===== src/rtl/boot_loader.sv =====
// boot_loader: receives a framed byte stream (length, data, checksum) over a
// valid/ready handshake and writes it into program RAM from address 0, holding
// the CPU in boot until an image with a matching checksum has been loaded.
module boot_loader #(
  parameter int ADDR_W = 6,
  parameter int DATA_W = 8
) (
  input  logic              clk,
  input  logic              rst,
  input  logic              ce,
  input  logic              start,
  input  logic [DATA_W-1:0] rx_data,
  input  logic              rx_valid,
  output logic              rx_ready,
  output logic              boot,
  output logic [ADDR_W-1:0] mem_addr,
  output logic [DATA_W-1:0] mem_data,
  output logic              mem_en,
  output logic              mem_we,
  output logic              done,
  output logic              error
);

  // Counter and length need one extra bit so a full 2^ADDR_W image is representable.
  localparam int CW = ADDR_W + 1;
  // Width wide enough to compare the raw length byte against 2^ADDR_W.
  localparam int LW = (DATA_W > CW) ? DATA_W : CW;
  localparam logic [LW-1:0] MAX_LEN = LW'(2 ** ADDR_W);

  typedef enum logic [2:0] {
    S_LEN,
    S_DATA,
    S_WRITE,
    S_CHK,
    S_DONE,
    S_ERR
  } state_t;

  state_t            r_state;
  state_t            w_next;
  logic              r_boot;
  logic              r_done;
  logic              r_error;
  logic [CW-1:0]     r_count;
  logic [CW-1:0]     r_len;
  logic [DATA_W-1:0] r_sum;
  logic [ADDR_W-1:0] r_mem_addr;
  logic [DATA_W-1:0] r_mem_data;

  logic              w_xfer;
  logic [CW-1:0]     w_count_inc;
  logic [LW-1:0]     w_len_wide;
  logic              w_len_bad;

  assign w_xfer      = rx_valid & rx_ready;
  assign w_count_inc = r_count + CW'(1);
  assign w_len_wide  = LW'(rx_data);
  assign w_len_bad   = (w_len_wide == '0) || (w_len_wide > MAX_LEN);

  assign boot     = r_boot;
  assign done     = r_done;
  assign error    = r_error;
  assign mem_addr = r_mem_addr;
  assign mem_data = r_mem_data;

  // State register plus registered status flags that follow the next state.
  always_ff @(posedge clk or negedge rst) begin
    if (!rst) begin
      r_state <= S_LEN;
      r_boot  <= 1'b1;
      r_done  <= 1'b0;
      r_error <= 1'b0;
    end else if (ce) begin
      r_state <= w_next;
      r_boot  <= (w_next != S_DONE);
      r_done  <= (w_next == S_DONE);
      r_error <= (w_next == S_ERR);
    end
  end

  // Next-state decode with handshake and memory strobes; everything is gated by ce.
  always_comb begin
    w_next   = r_state;
    rx_ready = 1'b0;
    mem_en   = 1'b0;
    mem_we   = 1'b0;
    case (r_state)
      S_LEN: begin
        rx_ready = ce;
        if (w_xfer) w_next = w_len_bad ? S_ERR : S_DATA;
      end
      S_DATA: begin
        rx_ready = ce;
        if (w_xfer) w_next = S_WRITE;
      end
      S_WRITE: begin
        mem_en = ce;
        mem_we = ce;
        if (ce) w_next = (w_count_inc == r_len) ? S_CHK : S_DATA;
      end
      S_CHK: begin
        rx_ready = ce;
        if (w_xfer) w_next = (rx_data == r_sum) ? S_DONE : S_ERR;
      end
      S_DONE: begin
        if (ce && start) w_next = S_LEN;
      end
      S_ERR: begin
        if (ce && start) w_next = S_LEN;
      end
      default: w_next = S_LEN;
    endcase
  end

  // Frame datapath: captured length, write counter, running checksum, write port.
  always_ff @(posedge clk or negedge rst) begin
    if (!rst) begin
      r_count    <= '0;
      r_len      <= '0;
      r_sum      <= '0;
      r_mem_addr <= '0;
      r_mem_data <= '0;
    end else if (ce) begin
      case (r_state)
        S_LEN: begin
          if (w_xfer) begin
            r_len   <= CW'(rx_data);
            r_count <= '0;
            r_sum   <= '0;
          end
        end
        S_DATA: begin
          if (w_xfer) begin
            r_mem_data <= rx_data;
            r_mem_addr <= r_count[ADDR_W-1:0];
            r_sum      <= r_sum + rx_data;
          end
        end
        S_WRITE: begin
          r_count <= w_count_inc;
        end
        default: begin
        end
      endcase
    end
  end

endmodule


===== config.mk =====
export PLATFORM = ihp-sg13g2
export DESIGN_NAME = boot_loader
export DESIGN_NICKNAME = d
export VERILOG_FILES = /design/src/rtl/boot_loader.sv
export SDC_FILE = /design/constraint.sdc
export NUM_CORES = 1
export LEC_CHECK = 0
export BUFFER_PORTS_ARGS = -buffer_cell sg13g2_buf_1
export CORE_ASPECT_RATIO = 1.25
export CORE_MARGIN = 17
export CORE_UTILIZATION = 47
export DETAILED_ROUTE_END_ITERATION = 7
export PLACE_DENSITY = 0.78
export SKIP_CTS_REPAIR_TIMING = 1
export SYNTH_ARGS = -nofsm -noshare
export SYNTH_HDL_FRONTEND = slang
export SYNTH_SLANG_ARGS = --single-unit

===== constraint.sdc =====
create_clock -name clk -period 1 [get_ports clk]
set_input_delay 0.1 -clock clk [delete_from_list [all_inputs] [get_ports clk]]
set_output_delay 0.1 -clock clk [all_outputs]
set_load 0.02 [all_outputs]

==> results.md, run 1 <==
* WL final at 9.919 mm
* Core area at between 9000 and 10000 um2
* Clock Tree Buf Depth at 2
* Root Buffer: buf_4
* DR vias at approximately 2700
* Reg2reg start: r_state[1]
* Starting DRT DRC Count at around 220
* Worst EP required at 1.10 ns
* Pins over their fanout limit at 0
* Die Ht at roughly 140 um
* Util after Layout at between 60% and 70%
* Final Hold Vio Count at 0
* Metal4 WL at between 600 and 700 um
* Status: complete, but fails checks
* CTS buffer count at 9
* R2r setup slk at -0.21 ns
* DR vias/cell at 5.969
* Most frequent cells in the layout: buf_1 (119), o21ai_1 (33), dfrbpq_1 (33)
* Highest-delay cell along the critical path: nand3b_1
* Netlist cell types at 30
* Antenna Nets Post-Route at 0
* Pwr dens at 1099 nW/um2
* Die X at 122.2 um
* Area Growth Syn to Fin at 34.74%
* Mean Syn Cell Area at about 16 um2
* Drt pass-1 iters at 4
* Part of the Yosys area used for sequential elements at a little under half
* Post-synthesis cell count at 292
* CP max stage delay at about 0.21 ns
* Clk_skew at 0.005255 ns
* CTS tree: built
* # rows at 28
* RSZ-0062 raised after global routing: true
* Metal2 Wirelength at approximately 5.7 mm
* Min Tclk post-route at around 1.2 ns
* Top-area cell type share of the netlist area at 45.02%
* Clock latency on the worst-skew pair at roughly 0.23 ns
* Top FF cell, synth: dfrbpq_1
* Crit path cell chain: nand3b_1 > buf_1 > nor3_2 > buf_2 > inv_2 > o21ai_1 > nand2_1 > o21ai_1
* Clk slew on worst S/H paths at around 0.050 ns
* Peak VDD IR at approximately 0.0078 V
* Hpwl dp at ~7.5 mm
* Die Area at roughly 18000 um2
* Syn_nets at 305
* Most common cell after layout, fill and taps aside: buf_1
* Final Wtd Congestion at between 0.4 and 0.5
* Largest net degree at the start of global routing at 9
* Nets at 453
* Htree depth at 3
* CP Max Fanout at 4
* Period utilisation layout at 121.0%
* Relative slew slack at 91.53%
* Synth top area cells: dfrbpq_1 (45%), mux2_1 (7.1%), o21ai_1 (6.6%), a21oi_1 (4.0%), nand3_1 (3.6%)
* Worst reg-to-reg path cell count at 8
* Critical Path AT at about 1.3 ns
* Antenna violations before repair at 0
* I/O Buffers at 32
* Slew Viols, Final at 0
* Violated checks: negative setup slack
* First-pass GRT wire length at about 15 mm
* Finished Layout Cells at roughly 450
* Max-cap violations at 0
* Share of post-route cells with drive strength above 1 at approximately 18%
* Initial Util at 49.16%
* # IOs at 33
* Placed Cells at approximately 410
* Crit end category: register
* Mapped cell area at 4570 um2
* Yosys reg bits at 42
* Startpoint types: register
* # diodes at 0
* Kind of critical path: reg -> reg
* Overflow after GRT at 0
* DRC errors left at 0
* Number of tapcells at 0
* Final WS setup at -0.2103 ns
* Metal3 WL at about 3.6 mm
* Max Fclk at 826.3 MHz
* Synth area leader: dfrbpq_1
* R2r endpoint: error
* CP most frequent cell: o21ai_1
* Average wire per standard cell at 22.29 um
* Vias in the first global route at 2507
* Classification of the worst-slack hold path: in -> async
* Final setup vio count at 44
* Yosys Warn Count at 1
* Total GRT Usage at between 7 and 8%
* Top layer in use: Metal4
* Lkg Pwr at 237.8 nW
* Clock sinks at 42
* Slew @ Worst Pin at approximately 0.21 ns
## layout make-up
class | instances | area, um2
clock buffers | 10 | 137.9
clock inverters | 6 | 32.66
inverters | 15 | 94.35
fillers | 457 | 3139
repair buffers | 150 | 1415
multi-input cells | 222 | 2404
flip-flops and latches | 42 | 2074
## per-layer routing
| layer | vias up | global-route usage [%] |
|---|---|---|
| Metal1 | 1379 | - |
| Metal2 | 1161 | 20.62 |
| Metal3 | 116 | 10.34 |
| Metal4 | 0 | 0 |
| Metal5 | - | 0 |
## registers in the layout, indices dropped and copies added (netlist names)
signal    flops
boot          1
done          1
r_len         7
mem_addr      6
r_state       3
error         1
r_sum         8
r_count       7
mem_data      8
## worst max-delay path, delay by kind of cell (launching register included)
family	cells	cell delay (ns)
AOI/OAI and AO/OA	2	0.22
buffers and inverters	3	0.28
DFF	1	0.19
and+or+nand+nor	3	0.40
## where the power goes
group | internal, W | switching [W]
clock network | 0.000360 | 0.000391
registers | 0.00311 | 0.000274
logic | 0.00132 | 0.00132
total | 0.00478 | 0.00198
## worst max-delay path by stage
| stage | startpoint | endpoint | slack (ns) | depth (start not counted) |
|---|---|---|---|---|
| 6_report | r_state[1] | error | -0.21 | 8 |
| 5_1_grt | r_state[1] | r_sum[5] | -0.28 | 8 |
| 4_1_cts | r_sum[1] | r_sum[4] | -0.22 | 6 |
| 3_5_place_dp | rx_data[0] | r_sum[7] | -0.22 | 7 |
| 3_3_place_gp | rx_data[2] | error | -0.17 | 8 |
| 2_1_floorplan | r_count[0] | r_state[1] | -0.13 | 8 |
## kinds of logic after synthesis
group                     synth area share [%]
buffers and inverters                    4.764
xor gates and xnor gates                 3.811
AOI/OAI and AO/OA                        15.99
DFF                                      45.02
muxes                                    7.583
and+or+nand+nor                          22.83
## cell usage after synthesis, types with 7 or more instances
library cell / instances
a21oi_1: 20
a22oi_1: 13
buf_1: 7
dfrbpq_1: 42
inv_1: 14
mux2_1: 18
nand2_1: 22
nand2b_1: 9
nand3_1: 18
nor2_1: 22
o21ai_1: 33
or2_1: 11
xnor2_1: 9
## per-stage QoR
stage                     TNS, ns  instance area, um2  hold slack, ns  worst slack [ns]  power, W
final                      -4.487                6158          0.1597           -0.2103  0.006765
after global routing       -6.935                6158          0.1549           -0.2774  0.007151
after CTS                  -3.171                5681          0.1567           -0.2212  0.006381
after detailed placement   -2.702                5510          0.2796           -0.2158  0.005627
after global placement     -1.702                5510          0.2712           -0.1689  0.005528
after floorplan           -0.4344                4650          0.1970           -0.1308  0.004827
(Power assumes the default switching activity.)
==> run 2, diff against run 1 <==
==> constraint.sdc (replaced) <==
create_clock -name clk -period 1 [get_ports clk]
set_input_delay 0.25 -clock clk [delete_from_list [all_inputs] [get_ports clk]]
set_output_delay 0.25 -clock clk [all_outputs]
set_load 0.02 [all_outputs]
==> results.md, run 2 (synthesized netlist as in run 1, its figures left out) <==
* Placed Cells at 415 (was 413)
* # IOs at 33 (unchanged)
* Hold Path Depth at 2
* Largest net degree at the start of global routing at 9 (unchanged)
* Slew Viols, Final at 0 (unchanged)
* Clock sinks at 42 (unchanged)
* First-pass GRT wire length at 15.20 mm (was 15.40 mm)
* Lkg Pwr at 241.4 nW (was 237.8 nW)
* RSZ-0062 raised after global routing: true (unchanged)
* Min Tclk post-route at 1.177 ns (was 1.210 ns)
* # rows at 28 (unchanged)
* Worst Path Buf+Inv at 1 (was 3)
* R2r setup slk at -0.18 ns (was -0.21 ns)
* CP max stage delay at 0.21 ns (about the same)
* Clk_skew at 0.008459 ns (was 0.005255 ns)
* Classification of the worst-slack hold path: reg -> reg (was in -> async)
* Area Growth Syn to Fin at 35.17% (was 34.74%)
* Highest-delay cell along the critical path: dfrbpq_2 (was nand3b_1)
* Nets at 453 (unchanged)
* Clock latency on the worst-skew pair at 0.24 ns (was 0.23 ns)
* Total GRT Usage at 7.621% (was 7.524%)
* Initial Util at 49.16% (unchanged)
* Root Buffer: buf_4 (unchanged)
* DRC errors left at 0 (unchanged)
* Share of post-route cells with drive strength above 1 at 19.82% (was 17.53%)
* Critical Path AT at 1.28 ns (was 1.31 ns)
* Kind of critical path: reg -> reg (unchanged)
* Final setup vio count at 25 (was 44)
* WL final at 9.782 mm (was 9.919 mm)
* Finished Layout Cells at 444 (was 445)
* CP Max Fanout at 4 (unchanged)
* DR vias at 2661 (was 2656)
* Antenna violations before repair at 0 (unchanged)
* Metal3 WL at 3.627 mm (was 3.584 mm)
* Peak VDD IR at 0.008696 V (was 0.007757 V)
* I/O Buffers at 32 (unchanged)
* Die Area at 17630 um2 (unchanged)
* Antenna Nets Post-Route at 0 (unchanged)
* Clock Tree Buf Depth at 2 (unchanged)
* Final Hold Vio Count at 0 (unchanged)
* Period utilisation layout at 117.7% (was 121.0%)
* Die X at 122.2 um (unchanged)
* Most frequent cells in the layout: buf_1 (111), dfrbpq_1 (34), o21ai_1 (33) (was buf_1 (119), o21ai_1 (33), dfrbpq_1 (33))
* Starting DRT DRC Count at 230 (was 217)
* Final WS setup at -0.1768 ns (was -0.2103 ns)
* Drt pass-1 iters at 4 (unchanged)
* Metal2 Wirelength at 5.436 mm (was 5.727 mm)
* Max Fclk at 849.7 MHz (was 826.3 MHz)
* Crit end category: register (unchanged)
* DR vias/cell at 5.993 (was 5.969)
* Pwr dens at 1100 nW/um2 (was 1099 nW/um2)
* Metal4 WL at 719 um (was 606 um)
* Violated checks: negative setup slack (unchanged)
* Relative slew slack at 91.56% (was 91.53%)
* CTS tree: built (unchanged)
* Clk slew on worst S/H paths at 0.05 ns (about the same)
* Htree depth at 3 (unchanged)
* Status: complete, but fails checks (unchanged)
* Crit path cell chain: a22oi_1 > buf_1 > or3_1 > nand3_1 > a221oi_1 > nor4_2 > nor2_1 (was nand3b_1 > buf_1 > nor3_2 > buf_2 > inv_2 > o21ai_1 > nand2_1 > o21ai_1)
* Max-cap violations at 0 (unchanged)
* Pins over their fanout limit at 0 (unchanged)
* R2r endpoint: r_sum[5] (was error)
* Worst EP required at 1.11 ns (was 1.10 ns)
* Worst reg-to-reg path cell count at 7 (was 8)
* Hpwl dp at 7.563 mm (was 7.474 mm)
* Core area at 9297 um2 (unchanged)
* Average wire per standard cell at 22.03 um (was 22.29 um)
* CTS buffer count at 9 (unchanged)
* Slew @ Worst Pin at 0.2116 ns (was 0.2124 ns)
* Final Wtd Congestion at 0.4662 (was 0.4731)
* Worst slack, placed at -0.3198 ns (was -0.2158 ns)
* Hold Path Origin: mem_addr[3]
* Vias in the first global route at 2449 (was 2507)
* Crit path max-delay family: simple AND/OR/NAND/NOR gates (unchanged)
* # diodes at 0 (unchanged)
* Number of tapcells at 0 (unchanged)
* Die Ht at 144.3 um (unchanged)
* Worst Hold End: mem_addr[3]
* Most common cell after layout, fill and taps aside: buf_1 (unchanged)
* Startpoint types: register (unchanged)
* Overflow after GRT at 0 (unchanged)
* Fill cells at 437 (was 457)
* Reg2reg start: r_sum[0] (was r_state[1])
-- run 2: cell types whose count changed in the layout (fill, tap and decap cells not counted), moves of 2 or more --
| cell | delta |
|---|---|
| buf_2 | +4 |
| buf_1 | -8 |
| nand2_2 | +3 |
| nand2_1 | -3 |
| buf_4 | +3 |
| inv_1 | -2 |
-- run 2: layout make-up --
cell class                 count  area, um2  share of cell area (%)
multi-input combinational    222       2411                   39.03
timing repair buffer         150       1422                   23.02
inverter                      15      108.9                   1.762
clock inverter                 6      32.66                  0.5286
sequential                    42       2072                   33.54
clock buffer                   9      130.6                   2.115
-- run 2: worst max path at each step --
stage                           from          to  slack (ns)  depth (start not counted)
after floorplan           r_count[0]  r_state[1]       -0.13                          8
after global placement    rx_data[2]    r_sum[5]       -0.30                          8
after detailed placement  rx_data[2]       error       -0.32                          8
after CTS                 r_state[1]      mem_en       -0.34                          6
after global routing        r_sum[0]    r_sum[7]       -0.27                          6
final                       r_sum[0]    r_sum[5]       -0.18                          7
-- run 2: power breakdown --
| part | total, W | internal (W) | switching [W] |
|---|---|---|---|
| Clock | 0.000746 | 0.000349 | 0.000398 |
| Combinational | 0.00267 | 0.00135 | 0.00132 |
| Sequential | 0.00338 | 0.00310 | 0.000275 |
-- run 2: layer usage --
metal	vias up	track usage (%)	share of wire, %
Metal3	128	10.49	37
Metal2	1163	20.42	56
Metal5	-	0	0
Metal4	0	0.4543	7.4
Metal1	1370	-	-
-- run 2: tightest hold or removal path, delay by kind of cell (launching register included) --
family             cells  cell delay, ns
and+or+nand+nor        1            0.03
DFF                    1            0.18
AOI/OAI and AO/OA      1            0.04
-- run 2: metrics by stage --
stage / util (%) / setup TNS (ns) / hold slack [ns] / instance area (um2) / total power, W
2_1_floorplan: - / -0.7104 / 0.2828 / 4692 / 0.004851
3_3_place_gp: 60.03 / -8.203 / 0.2715 / 5581 / 0.005582
3_5_place_dp: 60.03 / -9.206 / 0.2738 / 5581 / 0.005684
4_1_cts: 61.79 / -4.421 / 0.2866 / 5744 / 0.006440
5_1_grt: 66.45 / -3.644 / 0.2890 / 6178 / 0.007193
6_report: 66.45 / -1.782 / 0.2828 / 6178 / 0.006797
==> run 3, diff against run 2 <==
- CELL_PAD_IN_SITES_DETAIL_PLACEMENT: default -> 1
- CELL_PAD_IN_SITES_GLOBAL_PLACEMENT: default -> 1
- CORE_UTILIZATION: 47 -> 42
- PLACE_DENSITY: 0.78 -> 0.86
==> results.md, run 3 (synthesized netlist as in run 1, its figures left out) <==
* Max Fclk at 798.4 MHz (was 849.7 MHz)
* DRC errors left at 0 (unchanged)
* Gate power share at 39.0% (was 39.3%)
* Worst EP required at 1.13 ns (was 1.11 ns)
* Total GRT Usage at 8.207% (was 7.621%)
* Setup TNS at -3.399 ns (was -1.782 ns)
* Htree depth at 3 (unchanged)
* Peak VDD IR at 0.008026 V (was 0.008696 V)
* DR vias/cell at 6.059 (was 5.993)
* Hpwl dp at 8.811 mm (was 7.563 mm)
* Clk slew on worst S/H paths at 0.05 ns (about the same)
* Hold Path Depth at 3 (was 2)
* WP depth at 6 (was 7)
* Core area at 10510 um2 (was 9297 um2)
* Clock sinks at 42 (unchanged)
* Metal3 WL at 4.163 mm (was 3.627 mm)
* # rows at 30 (was 28)
* Status: complete, but fails checks (unchanged)
* Period utilisation layout at 125.3% (was 117.7%)
* Share of post-route cells with drive strength above 1 at 16.67% (was 19.82%)
* Kind of critical path: reg -> reg (unchanged)
* Hold Path Origin: rx_data[0] (was mem_addr[3])
* Pins over their fanout limit at 0 (unchanged)
* # diodes at 0 (unchanged)
* Sequential Power Share at 49.7% (about the same)
* Die Ht at 150.6 um (was 144.3 um)
* Starting DRT DRC Count at 177 (was 230)
* Area Growth Syn to Fin at 32.16% (was 35.17%)
* Pwr dens at 1127 nW/um2 (was 1100 nW/um2)
* WL final at 11.66 mm (was 9.782 mm)
* Number of tapcells at 0 (unchanged)
* Psw at 0.002102 W (was 0.001997 W)
* RSZ-0062 raised after global routing: true (unchanged)
* Fill cells at 742 (was 437)
* Crit end category: register (unchanged)
* Lkg Pwr at 261.3 nW (was 241.4 nW)
* Most frequent cells in the layout: buf_1 (118), dfrbpq_1 (36), o21ai_1 (33) (was buf_1 (111), dfrbpq_1 (34), o21ai_1 (33))
* Nets at 453 (unchanged)
* Relative slew slack at 89.35% (was 91.56%)
* Vias in the first global route at 2695 (was 2449)
* CTS buffer count at 9 (unchanged)
* Switching Share at 30.87% (was 29.39%)
* Final setup vio count at 30 (was 25)
* Min Tclk post-route at 1.253 ns (was 1.177 ns)
* CTS tree: built (unchanged)
* Classification of the worst-slack hold path: in -> reg (was reg -> reg)
* Overflow after GRT at 0 (unchanged)
* Clock latency on the worst-skew pair at 0.24 ns (about the same)
* Metal2 Wirelength at 7.050 mm (was 5.436 mm)
* Drt pass-1 iters at 4 (unchanged)
* Clk_skew at 0.01008 ns (was 0.008459 ns)
* Initial Util at 43.51% (was 49.16%)
* Highest-delay cell along the critical path: a221oi_1 (was dfrbpq_2)
* Largest net degree at the start of global routing at 9 (unchanged)
* Max-cap violations at 0 (unchanged)
* Reg2reg start: r_sum[1] (was r_sum[0])
* Clock Power Share at 11.3% (was 11.0%)
* Average wire per standard cell at 26.25 um (was 22.03 um)
* Clock Tree Buf Depth at 2 (unchanged)
* Antenna Nets Post-Route at 0 (unchanged)
* Most common cell after layout, fill and taps aside: buf_1 (unchanged)
* Die Area at 19180 um2 (was 17630 um2)
* Post-Layout Inst Area at 6040 um2 (was 6178 um2)
* Antenna violations before repair at 0 (unchanged)
* Slew @ Worst Pin at 0.2670 ns (was 0.2116 ns)
* Internal power at 0.004708 W (was 0.004799 W)
* Metal4 WL at 440 um (was 719 um)
* Slew Viols, Final at 0 (unchanged)
* I/O Buffers at 32 (unchanged)
* CP max stage delay at 0.25 ns (was 0.21 ns)
* DR vias at 2690 (was 2661)
* Critical Path AT at 1.38 ns (was 1.28 ns)
* Startpoint types: register (unchanged)
* CP Max Fanout at 4 (unchanged)
* # IOs at 33 (unchanged)
* Crit path launch: r_sum[1] (was r_sum[0])
* Violated checks: negative setup slack (unchanged)
* Root Buffer: buf_4 (unchanged)
* Worst Path Buf+Inv at 0 (was 1)
* First-pass GRT wire length at 17.30 mm (was 15.20 mm)
* Worst reg-to-reg path cell count at 6 (was 7)
* Final Hold Vio Count at 0 (unchanged)
* Die X at 127.3 um (was 122.2 um)
* Crit path cell chain: a22oi_1 > o21ai_1 > a221oi_1 > xnor2_1 > and2_1 > mux2_1 (was a22oi_1 > buf_1 > or3_1 > nand3_1 > a221oi_1 > nor4_2 > nor2_1)
* Worst slack, placed at -0.3765 ns (was -0.3198 ns)
* Final WS setup at -0.2526 ns (was -0.1768 ns)
* Area after DPL at 5605 um2 (was 5581 um2)
* Crit path max-delay family: compound AO/OA/AOI/OAI gates (was simple AND/OR/NAND/NOR gates)
* Final Wtd Congestion at 0.4687 (was 0.4662)
==> run 3: worst paths after layout <==
kind                       slack, ns     endpoint
max in group asynchronous       0.38  mem_data[1]
min in group asynchronous       0.28     r_sum[4]
min reg2reg                     0.29  mem_data[6]
min                             0.27  mem_data[0]
max reg2reg                    -0.25     r_sum[4]
max                            -0.25     r_sum[4]
==> run 3: per-stage QoR <==
stage	power [W]	hold WS (ns)	instances	util, %
after CTS	0.006546	0.2546	434	54.91
after global routing	0.007202	0.2471	444	57.50
after global placement	0.005604	0.2704	419	53.35
after detailed placement	0.005770	0.2775	419	53.35
final	0.006810	0.2691	444	57.50
after floorplan	0.004851	0.2828	292	-
==> run 3: metal layers <==
layer | share of wire, % | GRT usage (%)
Metal3 | 36 | 10.14
Metal4 | 3.8 | 0
Metal5 | 0.017 | 0
Metal2 | 60 | 24.52
==> run 3: power by group through the flow <==
stage / combinational, W / clock, W / sequential (W)
finish: 0.00265 / 0.000773 / 0.00338
global route: 0.00289 / 0.000872 / 0.00344
CTS: 0.00239 / 0.000788 / 0.00336
detailed placement: 0.00238 / 0 / 0.00339
global placement: 0.00225 / 0 / 0.00336
floorplan: 0.00138 / 0 / 0.00348
==> run 3: worst min-delay path: stages <==
cell and delay, ns:
buf_1 0.12, nand2_2 0.06, o21ai_1 0.04
==> run 3: area by class of cell <==
| type | count | area [um2] | area share (%) |
|---|---|---|---|
| timing repair buffer | 150 | 1323 | 21.90 |
| multi-input combinational | 222 | 2393 | 39.62 |
| clock inverter | 6 | 32.66 | 0.5407 |
| sequential | 42 | 2068 | 34.24 |
| inverter | 15 | 92.53 | 1.532 |
| clock buffer | 9 | 130.6 | 2.163 |
